[config.mk]
export PLATFORM = ihp-sg13g2
export DESIGN_NAME = icap_arbiter_flat
export DESIGN_NICKNAME = d
export VERILOG_FILES = /design/src/rtl/icap_arbiter_if.sv /design/src/rtl/icap_arbiter.sv /design/src/flat_wrapper.sv
export SDC_FILE = /design/constraint.sdc
export NUM_CORES = 1
export LEC_CHECK = 0
export BUFFER_PORTS_ARGS = -buffer_cell sg13g2_buf_2
export CORE_MARGIN = 20
export CORE_UTILIZATION = 48
export CTS_BUF_LIST = sg13g2_buf_8
export CTS_CLUSTER_DIAMETER = 100
export DETAILED_ROUTE_END_ITERATION = 6
export MAX_ROUTING_LAYER = Metal4
export PLACE_DENSITY = 0.83
export SYNTH_ARGS = -nofsm -noshare
export SYNTH_HDL_FRONTEND = slang
export SYNTH_SLANG_ARGS = --single-unit
[constraint.sdc]
create_clock -name aclk -period 1.53 [get_ports aclk]
set_input_delay 0.306 -clock aclk [delete_from_list [all_inputs] [get_ports aclk]]
set_output_delay 0.306 -clock aclk [all_outputs]
set_load 0.02 [all_outputs]
[src/rtl/icap_arbiter_if.sv]
// rtl/icap_arbiter_if.sv - ICAP command/write/read bundle shared by requesters and the controller
// The master drives commands and write data; the slave answers with ready/done and read data.
package icap_arbiter_pkg;
  typedef struct packed {
    logic [26:0] size;
    logic        rdwrb;
  } icap_control_t;
endpackage

interface icap_arbiter_if;
  import icap_arbiter_pkg::*;

  icap_control_t ctrl_data;
  logic          ctrl_valid;
  logic          ctrl_ready;
  logic          done;

  logic [31:0]   write_data;
  logic          write_valid;
  logic          write_last;
  logic          write_ready;

  logic [31:0]   read_data;
  logic          read_valid;
  logic          read_last;
  logic          read_ready;

  modport master (
    output ctrl_data, ctrl_valid, write_data, write_valid, write_last, read_ready,
    input  ctrl_ready, done, write_ready, read_data, read_valid, read_last
  );

  modport slave (
    input  ctrl_data, ctrl_valid, write_data, write_valid, write_last, read_ready,
    output ctrl_ready, done, write_ready, read_data, read_valid, read_last
  );
endinterface

[src/rtl/icap_arbiter.sv]
// rtl/icap_arbiter.sv - round-robin two-port arbiter in front of the single ICAP controller
// Grant is held from command accept through m.done; streams are muxed on the registered grant.
module icap_arbiter
  import icap_arbiter_pkg::*;
#(
  parameter int unsigned C_TIMEOUT_CYCLES = 2**24,
  parameter int unsigned C_CNT_WIDTH      = 16
) (
  input  logic                   aclk,
  input  logic                   areset,
  icap_arbiter_if.slave          s0,
  icap_arbiter_if.slave          s1,
  icap_arbiter_if.master         m,
  output logic [1:0]             grant,
  output logic                   busy,
  output logic                   timeout,
  output logic [C_CNT_WIDTH-1:0] cnt0,
  output logic [C_CNT_WIDTH-1:0] cnt1
);

  localparam int unsigned     WD_W     = $clog2(C_TIMEOUT_CYCLES) + 1;
  localparam logic [WD_W-1:0] WD_LIMIT = WD_W'(C_TIMEOUT_CYCLES - 1);

  typedef enum logic [1:0] {ST_IDLE, ST_ISSUE, ST_ACTIVE} state_t;

  state_t                 state_q, state_d;
  icap_control_t          cmd_q, cmd_d;
  logic [1:0]             grant_q, grant_d;
  logic                   last_grant_q, last_grant_d;
  logic                   busy_q, busy_d;
  logic                   timeout_q, timeout_d;
  logic [WD_W-1:0]        wd_q, wd_d;
  logic [C_CNT_WIDTH-1:0] cnt0_q, cnt0_d;
  logic [C_CNT_WIDTH-1:0] cnt1_q, cnt1_d;

  logic win0, win1;
  logic act0, act1;

  // last_grant_q is the index of the previous winner; the other port wins a tie
  assign win0 = s0.ctrl_valid & (~s1.ctrl_valid | last_grant_q);
  assign win1 = s1.ctrl_valid & ~win0;

  always_ff @(posedge aclk) begin
    if (areset) begin
      state_q      <= ST_IDLE;
      cmd_q        <= '0;
      grant_q      <= '0;
      last_grant_q <= 1'b1;
      busy_q       <= 1'b0;
      timeout_q    <= 1'b0;
      wd_q         <= '0;
      cnt0_q       <= '0;
      cnt1_q       <= '0;
    end else begin
      state_q      <= state_d;
      cmd_q        <= cmd_d;
      grant_q      <= grant_d;
      last_grant_q <= last_grant_d;
      busy_q       <= busy_d;
      timeout_q    <= timeout_d;
      wd_q         <= wd_d;
      cnt0_q       <= cnt0_d;
      cnt1_q       <= cnt1_d;
    end
  end

  always_comb begin
    state_d      = state_q;
    cmd_d        = cmd_q;
    grant_d      = grant_q;
    last_grant_d = last_grant_q;
    timeout_d    = timeout_q;
    wd_d         = wd_q;
    cnt0_d       = cnt0_q;
    cnt1_d       = cnt1_q;
    unique case (state_q)
      ST_IDLE: begin
        if (win0 || win1) begin
          state_d      = ST_ISSUE;
          cmd_d        = win1 ? s1.ctrl_data : s0.ctrl_data;
          grant_d      = {win1, win0};
          last_grant_d = win1;
        end
      end
      ST_ISSUE: begin
        if (m.ctrl_ready) begin
          state_d = ST_ACTIVE;
          wd_d    = '0;
        end
      end
      ST_ACTIVE: begin
        // The ICAP cannot be aborted, so an expired watchdog only raises the flag
        if (wd_q != WD_LIMIT) wd_d = wd_q + 1'b1;
        if (wd_q == WD_LIMIT) timeout_d = 1'b1;
        if (m.done) begin
          state_d = ST_IDLE;
          grant_d = '0;
          if (grant_q[0]) cnt0_d = cnt0_q + 1'b1;
          if (grant_q[1]) cnt1_d = cnt1_q + 1'b1;
        end
      end
      default: state_d = ST_IDLE;
    endcase
    busy_d = (state_d != ST_IDLE);
  end

  always_comb begin
    act0 = (state_q == ST_ACTIVE) & grant_q[0];
    act1 = (state_q == ST_ACTIVE) & grant_q[1];

    s0.ctrl_ready  = (state_q == ST_IDLE) & win0;
    s1.ctrl_ready  = (state_q == ST_IDLE) & win1;
    m.ctrl_valid   = (state_q == ST_ISSUE);
    m.ctrl_data    = cmd_q;

    s0.done        = m.done & act0;
    s1.done        = m.done & act1;

    m.write_data   = act1 ? s1.write_data  : (act0 ? s0.write_data : 32'h0);
    m.write_valid  = (act0 & s0.write_valid) | (act1 & s1.write_valid);
    m.write_last   = (act0 & s0.write_last)  | (act1 & s1.write_last);
    s0.write_ready = act0 & m.write_ready;
    s1.write_ready = act1 & m.write_ready;

    s0.read_data   = act0 ? m.read_data : 32'h0;
    s1.read_data   = act1 ? m.read_data : 32'h0;
    s0.read_valid  = act0 & m.read_valid;
    s1.read_valid  = act1 & m.read_valid;
    s0.read_last   = act0 & m.read_last;
    s1.read_last   = act1 & m.read_last;
    m.read_ready   = (act0 & s0.read_ready) | (act1 & s1.read_ready);

    grant   = grant_q;
    busy    = busy_q;
    timeout = timeout_q;
    cnt0    = cnt0_q;
    cnt1    = cnt1_q;
  end

endmodule

[src/flat_wrapper.sv]
// flat-port wrapper written by rule: the top's interface ports become plain ports
module icap_arbiter_flat import icap_arbiter_pkg::*;
#(
  parameter int unsigned C_TIMEOUT_CYCLES = 2**24,
  parameter int unsigned C_CNT_WIDTH      = 16
)
  (aclk, areset, grant, busy, timeout, cnt0, cnt1, s0_ctrl_data, s0_ctrl_valid, s0_write_data, s0_write_valid, s0_write_last, s0_read_ready, s0_ctrl_ready, s0_done, s0_write_ready, s0_read_data, s0_read_valid, s0_read_last, s1_ctrl_data, s1_ctrl_valid, s1_write_data, s1_write_valid, s1_write_last, s1_read_ready, s1_ctrl_ready, s1_done, s1_write_ready, s1_read_data, s1_read_valid, s1_read_last, m_ctrl_data, m_ctrl_valid, m_write_data, m_write_valid, m_write_last, m_read_ready, m_ctrl_ready, m_done, m_write_ready, m_read_data, m_read_valid, m_read_last);
  icap_arbiter_if s0_i ();
  icap_arbiter_if s1_i ();
  icap_arbiter_if m_i ();
  input  logic aclk;
  input  logic areset;
  output logic [1:0] grant;
  output logic busy;
  output logic timeout;
  output logic [C_CNT_WIDTH-1:0] cnt0;
  output logic [C_CNT_WIDTH-1:0] cnt1;
  input wire logic [$bits(s0_i.ctrl_data)-1:0] s0_ctrl_data;
  input wire logic [$bits(s0_i.ctrl_valid)-1:0] s0_ctrl_valid;
  input wire logic [$bits(s0_i.write_data)-1:0] s0_write_data;
  input wire logic [$bits(s0_i.write_valid)-1:0] s0_write_valid;
  input wire logic [$bits(s0_i.write_last)-1:0] s0_write_last;
  input wire logic [$bits(s0_i.read_ready)-1:0] s0_read_ready;
  output wire logic [$bits(s0_i.ctrl_ready)-1:0] s0_ctrl_ready;
  output wire logic [$bits(s0_i.done)-1:0] s0_done;
  output wire logic [$bits(s0_i.write_ready)-1:0] s0_write_ready;
  output wire logic [$bits(s0_i.read_data)-1:0] s0_read_data;
  output wire logic [$bits(s0_i.read_valid)-1:0] s0_read_valid;
  output wire logic [$bits(s0_i.read_last)-1:0] s0_read_last;
  input wire logic [$bits(s1_i.ctrl_data)-1:0] s1_ctrl_data;
  input wire logic [$bits(s1_i.ctrl_valid)-1:0] s1_ctrl_valid;
  input wire logic [$bits(s1_i.write_data)-1:0] s1_write_data;
  input wire logic [$bits(s1_i.write_valid)-1:0] s1_write_valid;
  input wire logic [$bits(s1_i.write_last)-1:0] s1_write_last;
  input wire logic [$bits(s1_i.read_ready)-1:0] s1_read_ready;
  output wire logic [$bits(s1_i.ctrl_ready)-1:0] s1_ctrl_ready;
  output wire logic [$bits(s1_i.done)-1:0] s1_done;
  output wire logic [$bits(s1_i.write_ready)-1:0] s1_write_ready;
  output wire logic [$bits(s1_i.read_data)-1:0] s1_read_data;
  output wire logic [$bits(s1_i.read_valid)-1:0] s1_read_valid;
  output wire logic [$bits(s1_i.read_last)-1:0] s1_read_last;
  output wire logic [$bits(m_i.ctrl_data)-1:0] m_ctrl_data;
  output wire logic [$bits(m_i.ctrl_valid)-1:0] m_ctrl_valid;
  output wire logic [$bits(m_i.write_data)-1:0] m_write_data;
  output wire logic [$bits(m_i.write_valid)-1:0] m_write_valid;
  output wire logic [$bits(m_i.write_last)-1:0] m_write_last;
  output wire logic [$bits(m_i.read_ready)-1:0] m_read_ready;
  input wire logic [$bits(m_i.ctrl_ready)-1:0] m_ctrl_ready;
  input wire logic [$bits(m_i.done)-1:0] m_done;
  input wire logic [$bits(m_i.write_ready)-1:0] m_write_ready;
  input wire logic [$bits(m_i.read_data)-1:0] m_read_data;
  input wire logic [$bits(m_i.read_valid)-1:0] m_read_valid;
  input wire logic [$bits(m_i.read_last)-1:0] m_read_last;
  assign s0_i.ctrl_data = s0_ctrl_data;
  assign s0_i.ctrl_valid = s0_ctrl_valid;
  assign s0_i.write_data = s0_write_data;
  assign s0_i.write_valid = s0_write_valid;
  assign s0_i.write_last = s0_write_last;
  assign s0_i.read_ready = s0_read_ready;
  assign s0_ctrl_ready = s0_i.ctrl_ready;
  assign s0_done = s0_i.done;
  assign s0_write_ready = s0_i.write_ready;
  assign s0_read_data = s0_i.read_data;
  assign s0_read_valid = s0_i.read_valid;
  assign s0_read_last = s0_i.read_last;
  assign s1_i.ctrl_data = s1_ctrl_data;
  assign s1_i.ctrl_valid = s1_ctrl_valid;
  assign s1_i.write_data = s1_write_data;
  assign s1_i.write_valid = s1_write_valid;
  assign s1_i.write_last = s1_write_last;
  assign s1_i.read_ready = s1_read_ready;
  assign s1_ctrl_ready = s1_i.ctrl_ready;
  assign s1_done = s1_i.done;
  assign s1_write_ready = s1_i.write_ready;
  assign s1_read_data = s1_i.read_data;
  assign s1_read_valid = s1_i.read_valid;
  assign s1_read_last = s1_i.read_last;
  assign m_ctrl_data = m_i.ctrl_data;
  assign m_ctrl_valid = m_i.ctrl_valid;
  assign m_write_data = m_i.write_data;
  assign m_write_valid = m_i.write_valid;
  assign m_write_last = m_i.write_last;
  assign m_read_ready = m_i.read_ready;
  assign m_i.ctrl_ready = m_ctrl_ready;
  assign m_i.done = m_done;
  assign m_i.write_ready = m_write_ready;
  assign m_i.read_data = m_read_data;
  assign m_i.read_valid = m_read_valid;
  assign m_i.read_last = m_read_last;
  icap_arbiter #(.C_TIMEOUT_CYCLES(C_TIMEOUT_CYCLES), .C_CNT_WIDTH(C_CNT_WIDTH)) u_core (.aclk(aclk), .areset(areset), .s0(s0_i), .s1(s1_i), .m(m_i), .grant(grant), .busy(busy), .timeout(timeout), .cnt0(cnt0), .cnt1(cnt1));
endmodule
[ihp-sg13g2_excerpts/config.mk]
# Some lines of ihp-sg13g2/config.mk
# The design's config.mk overrides what is set with ?=.
export DONT_USE_CELLS += \
sg13g2_lgcp_1 \
sg13g2_sighold \
sg13g2_slgcp_1 \
sg13g2_dfrbp_2
export IO_PLACER_V ?= Metal2
export IO_PLACER_H ?= Metal3
export CORE_MARGIN ?= 17.5
export PLACE_DENSITY ?= 0.65
export MIN_ROUTING_LAYER    ?= Metal2
export MAX_ROUTING_LAYER    ?= Metal5
[ihp-sg13g2_excerpts/tech.lef]
# Some lines of ihp-sg13g2/lef/sg13g2_tech.lef
LAYER Metal1
  TYPE ROUTING ;
  DIRECTION HORIZONTAL ;
  PITCH 0.42 ;
  WIDTH 0.16 ;
END Metal1
LAYER Metal2
  TYPE ROUTING ;
  DIRECTION VERTICAL ;
  PITCH 0.48 ;
  WIDTH 0.20 ;
END Metal2
LAYER Metal3
  TYPE ROUTING ;
  DIRECTION HORIZONTAL ;
  PITCH 0.42 ;
  WIDTH 0.20 ;
END Metal3
LAYER Metal4
  TYPE ROUTING ;
  DIRECTION VERTICAL ;
  PITCH 0.48 ;
  WIDTH 0.20 ;
END Metal4
LAYER Metal5
  TYPE ROUTING ;
  DIRECTION HORIZONTAL ;
  PITCH 0.42 ;
  WIDTH 0.20 ;
END Metal5
# Some lines of ihp-sg13g2/lef/sg13g2_stdcell.lef
SITE CoreSite
  CLASS CORE ;
  SIZE 0.48 BY 3.78 ;
END CoreSite
[ihp-sg13g2_excerpts/setRC.tcl]
# Some lines of ihp-sg13g2/setRC.tcl
# Resistance in kohm and capacitance in pF, per um of wire. Final timing uses extracted values instead.
set_layer_rc -layer Metal2 -resistance 2.53519E-03 -capacitance 1.69121E-04
set_layer_rc -layer Metal3 -resistance 1.54329E-03 -capacitance 1.82832E-04
set_layer_rc -layer Metal4 -resistance 6.31424E-04 -capacitance 1.66454E-04
set_layer_rc -layer Metal5 -resistance 6.84051E-04 -capacitance 8.57431E-05
set_wire_rc -signal -resistance 2.07259E-03 -capacitance 1.73072E-04
set_wire_rc -clock -resistance 2.48603E-03 -capacitance 1.44812E-04
[ihp-sg13g2_excerpts/cells.lib]
/* An excerpt, not the whole library; the values are those that the flow read. Cells: for some kinds
   of gate, the type with the most instances after synthesis (run 1). Some cells of the worst setup
   path after layout (run 1) are included. Delay tables are given for some arcs of that path, cut to
   the rows and columns near its slews and loads. Where several tables fit an arc's edges, the
   slowest sets its delay; tables that set no delay on this path are left out. Further tables are
   examples, with their first few index points only. Everything else is left out. */
/* ihp-sg13g2/lib/sg13g2_stdcell_typ_1p20V_25C.lib */
library (sg13g2_stdcell_typ_1p20V_25C) {
  delay_model : table_lookup;
  capacitive_load_unit (1,pf);
  leakage_power_unit : "1pW";
  time_unit : "1ns";
  voltage_unit : "1V";
  input_threshold_pct_fall : 50;
  input_threshold_pct_rise : 50;
  nom_temperature : 25;
  nom_voltage : 1.2;
  output_threshold_pct_fall : 50;
  output_threshold_pct_rise : 50;
  slew_lower_threshold_pct_fall : 20;
  slew_lower_threshold_pct_rise : 20;
  slew_upper_threshold_pct_fall : 80;
  slew_upper_threshold_pct_rise : 80;
  operating_conditions (sg13g2_stdcell_typ_1p20V_25C) {
    process : 1;
    temperature : 25;
    voltage : 1.2;
  }
  lu_table_template (TIMING_DELAY_7x7ds1) {
    variable_1 : input_net_transition;
    variable_2 : total_output_net_capacitance;
  }
  power_lut_template (passive_POWER_7x1ds1) {
    variable_1 : input_transition_time;
  }
  cell (sg13g2_a22oi_1) {
    area : 10.8486;
    pin (Y) {
      direction : "output";
      function : "!((A1*A2)+(B1*B2))";
      timing () {
        related_pin : "B2";
        timing_sense : negative_unate;
        timing_type : combinational;
        when : "(A1 * !A2)";
        cell_fall (TIMING_DELAY_7x7ds1) {
          index_1 ("0.0186, 0.0966");
          index_2 ("0.001, 0.0234");
          values ( \
            "0.0346027, 0.128508", \
            "0.0598503, 0.170419" \
          );
        }
      }
    }
    pin (A1) {
      direction : "input";
      capacitance : 0.00310361;
    }
    pin (A2) {
      direction : "input";
      capacitance : 0.00309569;
    }
    pin (B1) {
      direction : "input";
      capacitance : 0.00303787;
    }
    pin (B2) {
      direction : "input";
      capacitance : 0.00301539;
    }
  }
  cell (sg13g2_and2_1) {
    area : 9.072;
    cell_leakage_power : 137.61;
    pin (X) {
      direction : "output";
      function : "(A*B)";
      timing () {
        related_pin : "B";
        timing_sense : positive_unate;
        timing_type : combinational;
        cell_rise (TIMING_DELAY_7x7ds1) {
          index_1 ("0.0186, 0.0966");
          index_2 ("0.001, 0.0234");
          values ( \
            "0.0708644, 0.139707", \
            "0.101782, 0.171414" \
          );
        }
      }
    }
    pin (A) {
      direction : "input";
      capacitance : 0.00254256;
    }
    pin (B) {
      direction : "input";
      capacitance : 0.00253612;
    }
  }
  cell (sg13g2_buf_8) {
    area : 23.5872;
    pin (X) {
      direction : "output";
      function : "A";
      timing () {
        related_pin : "A";
        timing_sense : positive_unate;
        timing_type : combinational;
        cell_rise (TIMING_DELAY_7x7ds1) {
          index_1 ("0.0186, 0.0966, 0.174");
          index_2 ("0.001, 0.1872");
          values ( \
            "0.0558704, 0.128711", \
            "0.0936785, 0.167695", \
            "0.118276, 0.194256" \
          );
        }
      }
    }
    pin (A) {
      direction : "input";
      capacitance : 0.00856578;
    }
  }
  cell (sg13g2_dfrbpq_1) {
    area : 48.9888;
    cell_leakage_power : 510.516;
    pin (Q) {
      direction : "output";
      function : "IQ";
    }
    pin (CLK) {
      direction : "input";
      capacitance : 0.00276968;
      internal_power () {
        rise_power (passive_POWER_7x1ds1) {
          index_1 ("0.0186, 0.0966, 0.174");
          values ( \
            "0.0110468, 0.0106605, 0.0106869" \
          );
        }
      }
    }
    pin (D) {
      direction : "input";
      capacitance : 0.00141962;
    }
    pin (RESET_B) {
      direction : "input";
      capacitance : 0.00508666;
    }
    ff (IQ,IQN) {
      clear : "RESET_B'";
      clocked_on : "CLK";
      next_state : "D";
    }
  }
  cell (sg13g2_inv_1) {
    area : 5.4432;
    cell_leakage_power : 63.0032;
    pin (Y) {
      direction : "output";
      function : "!(A)";
    }
    pin (A) {
      direction : "input";
      capacitance : 0.00286745;
    }
  }
  cell (sg13g2_nor2_1) {
    area : 7.2576;
    cell_leakage_power : 82.9235;
    pin (Y) {
      direction : "output";
      function : "!(A+B)";
    }
    pin (A) {
      direction : "input";
      capacitance : 0.00304068;
    }
    pin (B) {
      direction : "input";
      capacitance : 0.00291906;
    }
  }
  cell (sg13g2_nor2b_2) {
    area : 12.7008;
    pin (Y) {
      direction : "output";
      function : "!(A+!B_N)";
      timing () {
        related_pin : "B_N";
        timing_sense : positive_unate;
        timing_type : combinational;
        cell_rise (TIMING_DELAY_7x7ds1) {
          index_1 ("0.0186, 0.0966");
          index_2 ("0.001, 0.0468");
          values ( \
            "0.0785573, 0.213982", \
            "0.116584, 0.252127" \
          );
        }
      }
    }
    pin (A) {
      direction : "input";
      capacitance : 0.00567165;
    }
    pin (B_N) {
      direction : "input";
      capacitance : 0.00268047;
    }
  }
}
After elaboration in Yosys (flattened, before gate mapping)
Cells that the tools add are included.

word-level totals
  output and inout port bits = 174
  bits of input ports = 167
  logic and storage cells = 73
  flip-flop bits (word level) = 92

operators by class
  add/sub/neg operators = 3
  bitwise operators = 26
  mux-type cells = 15
  eq/ne operators = 8
  reductions and logical operators = 11

operators with widths
  cell                   number
  $mux 32                4
  $mux 25                2
  $pmux 25 s2            1
  $add 16x1->16 const B  2
  $mux 28                1
  $add 25x1->25 const B  1
  $eq 25x24->1 const B   1
  $ne 25x24->1 const B   1
  $and 1x1->1            20
  $reduce_and 3->1       4
  $mux 2                 5
  $ne 2x1->1 const B     3
  $pmux 2 s3             1
  $reduce_bool 2->1      3
  $or 1x1->1             4
  $pmux 2 s2             1
  $reduce_and 2->1       2
  $eq 2x1->1 const B     1
  $eq 2x2->1 const B     1
  $logic_not 2->1        1
  $ne 2x2->1 const B     1
  $not 1->1              2
  $logic_or 1x1->1       1

Depth between registers and ports, before layout
Gate-level depths: netlist (run 1).

  depth after elaboration = 9
  mapped depth = 9
  depth with buffers taken out = 5

Least setup slack after synthesis (run 1)
OpenSTA, ideal clock, no wires.

  path type = input port to output port
  from = input s1_ctrl_valid
  to = output s1_ctrl_ready
  data arrival time = 1070 ps
  slack = 154 ps
  path buffers = 2
  data required time = 1224 ps
  stages on the path = 6
  cell sequence = inv_1 -> a21oi_1 -> buf_1 -> buf_1 -> nand2_1 -> inv_1

on the way
  cells in the longest elaborated chain, start to end = 6

RTL lines
  what                line                 text
  start: declaration  flat_wrapper.sv:31   input wire logic [$bits(s1_i.ctrl_valid)-1:0] s1_ctrl_valid;
  $not 1->1           icap_arbiter.sv:40   assign win0 = s0.ctrl_valid & (~s1.ctrl_valid | last_grant_q);
  $or 1x1->1          icap_arbiter.sv:40
  $and 1x1->1         icap_arbiter.sv:40
  $not 1->1           icap_arbiter.sv:41   assign win1 = s1.ctrl_valid & ~win0;
  $and 1x1->1 (*)     icap_arbiter.sv:41
  $and 1x1->1 (*)     icap_arbiter.sv:112  s1.ctrl_ready = (state_q == ST_IDLE) & win1;
  end: declaration    flat_wrapper.sv:36   output wire logic [$bits(s1_i.ctrl_ready)-1:0] s1_ctrl_ready;

Mark *: on every way between the ends. The rest lies on a longest branch, timed or not.

Worst setup path after layout (run 1)
  from = register u_core.state_q[1]
  to = output m_write_data[24]

on the way
  cells in the longest elaborated chain, start to end = 4
  elaborated cells on any way between the ends = 5
  classes of those cells = 1 x eq/ne; 2 x mux; 2 x bitwise

RTL lines
  what                      line                                      text
  start: declaration        icap_arbiter.sv:26                        state_t state_q, state_d;
  start signal: assignment  icap_arbiter.sv:55                        state_q <= state_d;
  $eq 2x2->1 (*)            icap_arbiter.sv:108, icap_arbiter.sv:109
  $and 1x1->1               icap_arbiter.sv:108                       act0 = (state_q == ST_ACTIVE) & grant_q[0];
  $mux 32                   icap_arbiter.sv:119                       m.write_data = act1 ? s1.write_data : (act0 ? s0.write_data : 32'h0);
  $mux 32 (*)               icap_arbiter.sv:119
  end: declaration          flat_wrapper.sv:44                        output wire logic [$bits(m_i.write_data)-1:0] m_write_data;

Marks and branches as above.

Use of the excerpt's cells after synthesis (run 1)
instances and area
  library cell                   number  total area (um2)
  nor2_1                         104     754.8
  dfrbpq_1                       92      4507.0
  and2_1                         78      707.6
  inv_1                          55      299.4
  a22oi_1                        35      379.7
  buf_8                          2       47.2
  types not in the excerpt (25)  346     3759.4
  all cells                      712     10455.1

Worst setup path after layout (run 1), arc by arc
Extracted parasitics: loads include the wires, and delays are computed at the effective capacitance, not at the whole load.

start of the path
  path type = flip-flop to output port
  clock arrival at the launching flip-flop = 0.2241 ns

arc by arc
  library cell  pins      edges         input wire delay (ns)  slew at the input (ns)  load capacitance (pF)  cell delay (ns)  arrival at the output (ns)
  dfrbpq_2      CLK to Q  rise to rise  0.0000                 0.0305                  0.0152                 0.1953           0.4194
  nor2b_2       B_N to Y  rise to rise  0.0002                 0.0439                  0.0140                 0.1294           0.5489
  and2_1        B to X    rise to rise  0.0002                 0.0780                  0.0079                 0.1157           0.6648
  and2_2        B to X    rise to rise  0.0001                 0.0454                  0.0410                 0.1648           0.8296
  buf_8         A to X    rise to rise  0.0020                 0.0993                  0.0308                 0.1063           0.9380
  buf_8         A to X    rise to rise  0.0005                 0.0315                  0.0227                 0.0705           1.0090
  a22oi_1       B2 to Y   rise to fall  0.0004                 0.0249                  0.0072                 0.0631           1.0725
  inv_1         A to Y    fall to rise  0.0001                 0.0694                  0.0100                 0.0651           1.1377
  buf_8         A to X    rise to rise  0.0001                 0.0559                  0.0240                 0.0829           1.2207

end of the path
  data arrival time = 1.2210 ns
  data required time = 1.2240 ns
  slack = 0.0030 ns

==> summary.md, run 1 <==
| Metric | Value |
|---|---|
| Reg-to-Reg End | `u_core.wd_q[20]` |
| Wire length on Metal2 | `around 16000 um` |
| TritonRoute pass-1 iters | `5` |
| Global-route wire length before repair | `approximately 48000 um` |
| # Max-Cap Violations | `0` |
| Pin count of the biggest net entering global routing | `17` |
| Clock buffer depth | `2` |
| Worst reg2reg path startpoint | `u_core.wd_q[2]` |
| TritonCTS clock tree | `built` |
| Worst setup margin | `about 2.9 ps` |
| GRT Overall Usage | `approximately 17%` |
| Flop2flop setup slack | `between 100 and 150 ps` |
| Post-Syn Instances | `712` |
| Final Cycle Share | `around 100%` |
| R2R depth | `6` |
| Hold_buf cts | `0` |
| Power per standard cell area | `roughly 370 nW/um^2` |
| Hold EP | `u_core.wd_q[24]` |
| CTS Buf Count | `17` |
| Min Tclk post-route | `about 1500 ps` |
| ANT nets after route | `0` |
| Synthesized area per cell | `14.7 sq um` |
| Status | `finished, violations left` |
| Total core area | `approximately 21000 sq um` |
| Layout overhead on the synthesized area | `43.9%` |
| Hold path depth | `2` |
| Worst setup path startpoint | `u_core.state_q[1]` |
| Root Buffer | `buf_8` |
| Arrival @ worst endpoint | `between 1000 and 1500 ps` |
| Top Layer Used | `Metal4` |
| Hold crit path type | `flop to flop` |
| Failing checks | `fanout limit` |
| Routed WL | `~33000 um` |
| Post-layout power | `~5.5 mW` |
| VDD IR max | `about 6900 uV` |
| Max-fanout violation count | `1` |
| PortBufs | `340` |
| Number of global-route vias before repair | `6291` |
| I/O pin cnt | `approximately 340` |
| Crit start category | `flop` |
| Drt initial violations | `about 500` |
| Final setup viols | `0` |
| Synthesized flop and latch total | `92` |
| NumNets Final | `between 1000 and 1500` |
| DR WL/cell | `about 28 um` |
| Die Footprint | `35200 sq um` |
| Max stage delay on crit path | `around 200 ps` |
| Crit path kind | `flop to primary output` |
| Most common cell after layout, fill and taps aside | `buf_2` |
| Metal3 wire len | `15500 um` |
| Synth top area cells | `dfrbpq_1 43%, nor2_1 7.2%, and2_1 6.8%` |
| Area of the multi-input gates | `just over 5000 sq um` |
| Clock sink count | `92` |
| Worst path required time | `between 1000 and 1500 ps` |
| Most used cell along the critical path | `buf_8` |
| Crit Path Max Fanout | `6` |
| Via Count | `6477` |
| Netlist cell types | `31` |
| Share of the synthesized area in the top cell type | `between 40 and 50%` |
| Layout cell share with drive strength beyond 1 | `between 30% and 40%` |
| Slowest CP cell | `dfrbpq_2` |
| Total grt overflow | `0` |
| Worst-margin pin slew | `approximately 330 ps` |
| # Taps | `0` |
| Max_slew headroom | `87.0%` |
| Die width | `188 um` |
| Pre-CTS setup slack | `roughly 55 ps` |
| H-tree depth | `4` |
| Chip height | `roughly 190 um` |
| Clock Skews | `around 2.9 ps` |
| Final-layout fill cell count | `~1000` |
| Hold_sp | `u_core.wd_q[24]` |
| GP Congestion | `about 0.95` |
| Most frequent cells in the layout | `343 x buf_2, 102 x nor2_1, 92 x tiehi` |
| Cell taking the most area after synthesis | `dfrbpq_1` |
| Residual DRC | `0` |
| Clock-pin slew on the worst setup and hold paths | `roughly 30 ps` |
| Sequential Area | `~4500 sq um` |
| N_diodes | `0` |
| RSZ-0062 raised after global routing | `yes` |
| Final hold violation count | `0` |
| Critical-path cell list | `nor2b_2, and2_1, and2_2, buf_8, buf_8, a22oi_1, inv_1, buf_8` |
| Initial Utilization | `between 40% and 50%` |
| Crit end category | `primary output` |
| Metal4 wire length | `about 1900 um` |
| Skew-Pair Late Insertion Delay | `roughly 230 ps` |
| Post-DP HPWL | `roughly 28000 um` |
| Initial antenna violation count | `0` |
| Area of the mapped netlist | `roughly 10000 sq um` |
| Final Max Tran Viols | `0` |
| Max frequency | `655 MHz` |
| End-of-flow core utilization | `71.1%` |
| Average vias per placed instance | `5.44` |
| Std cell rows | `38` |
| Share of the yosys chip area belonging to registers | `a little over two fifths` |
| Synth Warn # | `1` |
| P_leak | `488 nW` |
[final cells by class]
class | instances | area share [%]
Clock buffer | 17 | 2.67
Timing Repair Buffer | 427 | 26.6
Tie cell | 92 | 4.44
Multi-Input combinational cell | 504 | 34.2
Inverter | 55 | 2.00
Clock inverter | 4 | 0.145
Sequential cell | 92 | 30.0
[per-layer routing]
metal   vias up  GRT usage [%]
Metal3      248           19.6
Metal2     2896           29.2
Metal5        -              -
Metal1     3333              -
Metal4        0          0.832
[registers in the layout, indices dropped and copies added, names as in the netlist]
name	cells
u_core.busy	1
u_core.cnt0	16
u_core.cnt1	16
u_core.grant	2
u_core.last_grant_q	1
u_core.m.ctrl_data	28
u_core.state_q	2
u_core.timeout	1
u_core.wd_q	25
[Yosys cell counts]
library cell	number
a21o_1	1
a21oi_1	30
a21oi_2	3
a221oi_1	7
a22oi_1	35
and2_1	78
and3_1	5
and4_1	9
buf_1	48
buf_2	5
buf_4	5
buf_8	2
dfrbpq_1	92
inv_1	55
mux2_1	33
nand2_1	19
nand2b_1	15
nand3_1	26
nand3b_1	3
nand4_1	24
nor2_1	104
nor2b_1	4
nor3_1	43
nor4_1	3
nor4_2	4
o21ai_1	20
or2_1	3
or3_1	5
tiehi	1
xnor2_1	13
xor2_1	17
[worst max-delay path, delay by kind of cell (launching register included)]
| family | cells | cell delay [ps] |
|---|---|---|
| buffers and inverters | 4 | 330 |
| AO/OA/AOI/OAI | 1 | 60 |
| flip-flops | 1 | 200 |
| AND/OR/NAND/NOR | 3 | 410 |
[repair_timing]
item	CTS	global route
endpoints found under the setup margin	98	96
pin swaps	1	8
hold endpoints to repair	0	0
setup buffers	1	3
resized for setup	18	27
gates cloned	0	0
[where the power goes]
part	internal, mW	total [mW]	switching [mW]
Sequential	3.38	3.41	0.0340
Clock	0.816	1.39	0.574
Combinational	0.321	0.717	0.396
Total	4.52	5.52	1.00
[worst max-delay path by stage]
stage / to / depth (start not counted)
after floorplan: s1_ctrl_ready / 6
after global placement: u_core.cnt0[15] / 6
after detailed placement: u_core.cnt0[15] / 6
after CTS: m_write_data[21] / 8
after global routing: s0_read_data[16] / 6
final: m_write_data[24] / 8
[stage by stage]
stage	instance area [sq um]	TNS, ps	cells	hold slack, ps
5_1_grt	15000	-2080	1191	297
6_report	15000	0	1191	289
3_3_place_gp	14300	0	1166	282
2_1_floorplan	11100	0	803	261
3_5_place_dp	14300	0	1166	275
4_1_cts	14800	0	1188	284
[kinds of logic (layout without fill, tap and decap cells)]
kind of cell | count (synthesis) | count (layout) | synth area share, %
AO/OA/AOI/OAI | 96 | 96 | 9.48
other | 1 | 92 | 0.0694
buffers and inverters | 115 | 503 | 7.77
multiplexers | 33 | 33 | 5.73
XOR/XNOR | 30 | 30 | 4.17
AND/OR/NAND/NOR | 345 | 345 | 29.7
flip-flops | 92 | 92 | 43.1
No activity file was read; power rests on OpenSTA's default activity.
==> inputs of run 2 (changes only) <==
--- a/config.mk
+++ b/config.mk
@@ -13,6 +13,7 @@
 export DETAILED_ROUTE_END_ITERATION = 6
 export MAX_ROUTING_LAYER = Metal4
 export PLACE_DENSITY = 0.83
+export RECOVER_POWER = 100
 export SYNTH_ARGS = -nofsm -noshare
 export SYNTH_HDL_FRONTEND = slang
 export SYNTH_SLANG_ARGS = --single-unit
==> run 2 against run 1 <==
The run still ends with fanout limit unresolved. Wire length shrank 0.15%. First-iteration DRC count increased by 6.4%. Hold slack gained 1.1 ps. Via count up 0.15%. Critical path depth stayed put. Count of clock-buffer cells in the layout did not move. Non-clock buffer count unchanged. Die area stayed put. Total power is 0.33% lower. Final cell count stayed put. Critical path type unchanged. Highest routed layer unchanged.
==> summary.md, run 2 (same netlist as run 1, synthesis figures left out) <==
| Metric | Value |
|---|---|
| Layout overhead on the synthesized area | `43.1%` |
| Drt initial violations | `531 (+6.4%)` |
| Root Buffer | `buf_8` |
| Pin count of the biggest net entering global routing | `17 (unchanged)` |
| Clock sink count | `92 (unchanged)` |
| ANT nets after route | `0 (unchanged)` |
| TritonCTS clock tree | `built` |
| Total core area | `21200 sq um (unchanged)` |
| Via Count | `6487 (+0.15%)` |
| Clock buffer depth | `2 (unchanged)` |
| RSZ-0062 raised after global routing | `yes` |
| Chip height | `188 um (unchanged)` |
| Std cell rows | `38 (unchanged)` |
| Largest register FFs | `28 (unchanged)` |
| Status | `finished, violations left` |
| Crit Path Max Fanout | `6 (unchanged)` |
| Layout cell share with drive strength beyond 1 | `29.3% (-3.8 points)` |
| Worst path required time | `1220 ps (about the same)` |
| # Taps | `0 (unchanged)` |
| Hold crit path type | `flop to flop` |
| H-tree depth | `4 (unchanged)` |
| Initial Utilization | `49.4% (unchanged)` |
| Min Tclk post-route | `1530 ps (-0.0137 ps)` |
| Final setup viols | `0 (unchanged)` |
| Post-layout power | `5.50 mW (-0.33%)` |
| Most common cell after layout, fill and taps aside | `buf_2` |
| Die width | `188 um (unchanged)` |
| Initial antenna violation count | `0 (unchanged)` |
| Worst-margin pin slew | `322 ps (-3.15 ps)` |
| Die Footprint | `35200 sq um (unchanged)` |
| DR WL/cell | `27.8 um (-0.15%)` |
| Failing checks | `fanout limit` |
| Residual DRC | `0 (unchanged)` |
| Final Max Tran Viols | `0 (unchanged)` |
| PortBufs | `340 (unchanged)` |
| Most frequent cells in the layout | `298 x buf_2, 108 x buf_1, 102 x nor2_1` |
| Skew-Pair Late Insertion Delay | `230 ps (about the same)` |
| Post-DP HPWL | `28300 um (unchanged)` |
| Crit path kind | `flop to primary output` |
| Max-fanout violation count | `1 (unchanged)` |
| Final Cycle Share | `99.8% (about the same)` |
| P_leak | `486 nW (-0.36%)` |
| # Max-Cap Violations | `0 (unchanged)` |
| Routed WL | `33100 um (-0.15%)` |
| Number of global-route vias before repair | `6291 (unchanged)` |
| Max_slew headroom | `87.1% (+0.13 points)` |
| GP Congestion | `0.947 (unchanged)` |
| Arrival @ worst endpoint | `1220 ps (about the same)` |
| Pre-CTS setup slack | `54.6 ps (unchanged)` |
| Total grt overflow | `0 (unchanged)` |
| NumNets Final | `1356 (unchanged)` |
| Power per standard cell area | `368 nW/um^2 (+0.21%)` |
| Clock Skews | `2.93 ps (+0.0609 ps)` |
| Crit end category | `primary output` |
| Worst setup margin | `2.96 ps (+0.0137 ps)` |
| Global-route wire length before repair | `48000 um (unchanged)` |
| VDD IR max | `6650 uV (-3.6%)` |
| Final hold violation count | `0 (unchanged)` |
| I/O pin cnt | `341 (unchanged)` |
| CTS Buf Count | `17 (unchanged)` |
| Clock-pin slew on the worst setup and hold paths | `30 ps (about the same)` |
| Max frequency | `655 MHz (about the same)` |
| N_diodes | `0 (unchanged)` |
| TritonRoute pass-1 iters | `5 (unchanged)` |
| GRT Overall Usage | `16.8% (unchanged)` |
| Average vias per placed instance | `5.45 (+0.15%)` |
| Crit start category | `flop` |
[run 2: report_power, final]
group	switching (mW)	total (mW)	internal, mW
logic	0.397	0.700	0.303
clock network	0.575	1.39	0.816
registers	0.0329	3.41	3.38
total	1.00	5.50	4.50
[run 2: stage by stage]
step                cells  setup TNS [ps]  hold slack (ps)  area [sq um]  util, %
detailed placement   1166               0              275         14300     67.6
finish               1191               0              290         15000     70.7
CTS                  1188               0              284         14800     69.9
global route         1191           -2080              297         15000     70.7
floorplan             803               0              261         11100        -
global placement     1166               0              282         14300     67.6
[run 2: final timing paths]
| kind | start | to | slack [ps] | cells after the start |
|---|---|---|---|---|
| worst max-delay path | u_core.state_q[1] | m_write_data[24] | 3 | 8 |
| worst min-delay path | u_core.wd_q[24] | u_core.wd_q[24] | 290 | 2 |
| worst max register to register | u_core.wd_q[2] | u_core.wd_q[20] | 100 | 6 |
| worst min register to register | u_core.wd_q[24] | u_core.wd_q[24] | 290 | 2 |
[run 2: critical path: stages (launching register included)]
cell and delay (ps):
dfrbpq_2 200, nor2b_2 130, and2_1 120, and2_2 170, buf_8 110, buf_8 70
a22oi_1 60, inv_1 60, buf_8 80
[run 2: cell type report]
cell class,count,area [sq um]
Fill cell,1032,6210
Multi-Input combinational cell,504,5140
Sequential cell,92,4510
Timing Repair Buffer,427,3920
Tie cell,92,668
Clock buffer,17,401
Inverter,55,301
Clock inverter,4,21.8
[run 2: metal layers]
metal | GRT usage [%] | routed length, um | part of all wire (%) | up-vias
Metal1 | - | - | - | 3335
Metal2 | 29.2 | 15900 | 48 | 2918
Metal3 | 19.6 | 15500 | 47 | 234
Metal4 | 0.832 | 1650 | 5.0 | 0
Metal5 | - | 0 | 0 | -
[run 2: timing repair]
item	4_1_cts	5_1_grt
pin swaps	1	8
endpoints found under the hold margin	0	0
gates cloned	0	0
hold buffers	0	0
endpoints found under the setup margin	98	96
setup buffers	1	3
gates resized for setup	18	27
==> inputs of run 3 (changes only) <==
--- a/config.mk
+++ b/config.mk
@@ -5,14 +5,14 @@
 export SDC_FILE = /design/constraint.sdc
 export NUM_CORES = 1
 export LEC_CHECK = 0
-export BUFFER_PORTS_ARGS = -buffer_cell sg13g2_buf_2
 export CORE_MARGIN = 20
-export CORE_UTILIZATION = 48
+export CORE_UTILIZATION = 55
 export CTS_BUF_LIST = sg13g2_buf_8
 export CTS_CLUSTER_DIAMETER = 100
 export DETAILED_ROUTE_END_ITERATION = 6
+export DONT_BUFFER_PORTS = 1
 export MAX_ROUTING_LAYER = Metal4
-export PLACE_DENSITY = 0.83
+export PLACE_DENSITY = 0.73
 export RECOVER_POWER = 100
 export SYNTH_ARGS = -nofsm -noshare
 export SYNTH_HDL_FRONTEND = slang
==> run 3 against run 2 <==
The run still ends with fanout limit unresolved. First-iteration DRC count down 34%. Setup slack better by 32 ps. Total power down 3.6%. Global-route usage about the same. Combinational power down 43%. Non-clock buffer count down 332. Clock skew up 5.0 ps. Critical endpoint is now m_write_data[28]. Highest routed layer unchanged. Count of clock-buffer cells in the layout unchanged. Register-to-register slack about the same. Die area down 10%. Hold slack worse by 150 ps. Maximum frequency up 2.1%.
==> summary.md, run 3 (same netlist as run 1, synthesis figures left out) <==
| Metric | Value |
|---|---|
| Worst path required time | `1220 ps (about the same)` |
| Crit start category | `flop` |
| Initial Utilization | `57.6% (+8.2 points)` |
| Worst-margin pin slew | `345 ps (+23.2 ps)` |
| PortBufs | `0 (-100%)` |
| Most frequent cells in the layout | `102 x nor2_1, 92 x tiehi, 90 x dfrbpq_1` |
| Wire length on Metal2 | `15200 um (-4.6%)` |
| RSZ-0062 raised after global routing | `yes` |
| Skew-Pair Late Insertion Delay | `230 ps (about the same)` |
| Layout overhead on the synthesized area | `18.8%` |
| Pin count of the biggest net entering global routing | `93 (+76)` |
| TritonRoute pass-1 iters | `7 (+2)` |
| Final Max Tran Viols | `0 (unchanged)` |
| Setup tns final | `0 ps (unchanged)` |
| Max frequency | `669 MHz (+2.1%)` |
| Clock-pin slew on the worst setup and hold paths | `30 ps (about the same)` |
| P_leak | `436 nW (-10%)` |
| Clock buffer depth | `2 (unchanged)` |
| Drt initial violations | `351 (-34%)` |
| Max-fanout violation count | `1 (unchanged)` |
| Number of global-route vias before repair | `5242 (-17%)` |
| Total grt overflow | `0 (unchanged)` |
| Initial antenna violation count | `0 (unchanged)` |
| DR WL/cell | `34.8 um (+25%)` |
| Die width | `178 um (-5.2%)` |
| H-tree depth | `4 (unchanged)` |
| GP Congestion | `0.941 (-0.60%)` |
| Min Tclk post-route | `1500 ps (-31.6 ps)` |
| Std cell rows | `35 (-7.9%)` |
| Global-route wire length before repair | `42300 um (-12%)` |
| Hold_buf cts | `0 (unchanged)` |
| DP Area | `11300 sq um (-21%)` |
| Most common cell after layout, fill and taps aside | `nor2_1` |
| Arrival @ worst endpoint | `1190 ps (-30 ps)` |
| VDD IR max | `4040 uV (-39%)` |
| Design Area, Final | `12400 sq um (-17%)` |
| N_diodes | `0 (unchanged)` |
| Final hold violation count | `0 (unchanged)` |
| Routed WL | `29900 um (-9.6%)` |
| Area of the multi-input gates | `5190 sq um (+0.95%)` |
| Post-DP HPWL | `24300 um (-14%)` |
| Power per standard cell area | `427 nW/um^2 (+16%)` |
| Metal3 wire len | `13000 um (-16%)` |
| NumNets Final | `1024 (-24%)` |
| Chip height | `178 um (-5.2%)` |
| Crit end category | `primary output` |
| Clock sink count | `92 (unchanged)` |
| Metal4 wire length | `1750 um (+5.8%)` |
| Status | `finished, violations left` |
| Final-layout fill cell count | `874 (-15%)` |
| Crit Path Max Fanout | `8 (+2)` |
| Total core area | `18200 sq um (-14%)` |
| Layout cell share with drive strength beyond 1 | `13.9% (-15 points)` |
| Via Count | `5547 (-14%)` |
| GRT Overall Usage | `16.8% (-0.027 points)` |
| Clock Skews | `7.90 ps (+4.97 ps)` |
| Final setup viols | `0 (unchanged)` |
| Largest register FFs | `28 (unchanged)` |
| TritonCTS clock tree | `built` |
| I/O pin cnt | `341 (unchanged)` |
| Hold crit path type | `input port to flop` |
| # Max-Cap Violations | `0 (unchanged)` |
| Final Cycle Share | `97.7% (-2.1 points)` |
| Failing checks | `fanout limit` |
| Max_slew headroom | `86.2% (-0.93 points)` |
| Crit path kind | `flop to primary output` |
| Root Buffer | `buf_8` |
| CTS Buf Count | `17 (unchanged)` |
| Average vias per placed instance | `6.46 (+19%)` |
| Die Footprint | `31600 sq um (-10%)` |
| Sequential Area | `4510 sq um (about the same)` |
| Residual DRC | `0 (unchanged)` |
| ANT nets after route | `0 (unchanged)` |
| Flop2flop setup slack | `100 ps (about the same)` |
| # Taps | `0 (unchanged)` |
-- run 3: changes by cell type in the layout (fill, tap and decap cells not counted) --
cell | previous run | this run
buf_16 | 0 | 9
inv_2 | 1 | 28
and2_2 | 1 | 28
dfrbpq_1 | 91 | 90
buf_1 | 108 | 61
buf_4 | 7 | 2
dfrbpq_2 | 1 | 2
buf_8 | 31 | 30
buf_2 | 298 | 10
and2_1 | 77 | 50
inv_1 | 58 | 31
-- run 3: timing repair --
item,4_1_cts,5_1_grt
setup buffers,4,17
setup endpoints to repair,78,66
gates resized for setup,74,32
pin swaps,6,16
-- run 3: layout make-up --
cell class / instances / share of cell area (%)
Multi-Input combinational cell: 504 / 41.8
Sequential cell: 92 / 36.3
Timing Repair Buffer: 95 / 10.3
Tie cell: 92 / 5.38
Clock buffer: 17 / 3.23
Inverter: 55 / 2.82
Clock inverter: 4 / 0.175
-- run 3: per-stage QoR --
step	cells	hold slack, ps	util, %	setup WS [ps]	power (mW)
global route	859	133	68.4	-28.6	5.47
CTS	843	152	66.0	-25.4	5.31
detailed placement	818	278	62.3	-50.8	3.89
finish	859	139	68.4	34.5	5.30
global placement	817	275	62.3	52.4	3.88
floorplan	803	261	-	154	3.78
-- run 3: power by group --
group	internal [mW]	switching (mW)
Clock	0.817	0.595
Sequential	3.38	0.114
Combinational	0.170	0.228
Total	4.37	0.936
-- run 3: metal layers --
metal | part of all wire [%] | global-route usage (%)
Metal2 | 51 | 30.1
Metal3 | 43 | 18.4
Metal4 | 5.9 | 1.37
Metal5 | 0 | -
-- run 3: worst paths after layout --
kind | depth (start not counted) | from | end
hold / removal | 1 | areset | u_core.cnt0[13]
setup reg to reg | 7 | u_core.wd_q[2] | u_core.wd_q[6]
setup / recovery | 8 | u_core.state_q[0] | m_write_data[28]
hold reg to reg | 2 | u_core.wd_q[24] | u_core.wd_q[24]
-- run 3: critical path, cell delays in order, from the launching register on --
cell and delay (ps):
dfrbpq_2 190, buf_2 80, nor2b_2 60, and2_2 120
and2_2 160, buf_8 110, buf_16 70, a22oi_1 80
inv_2 90
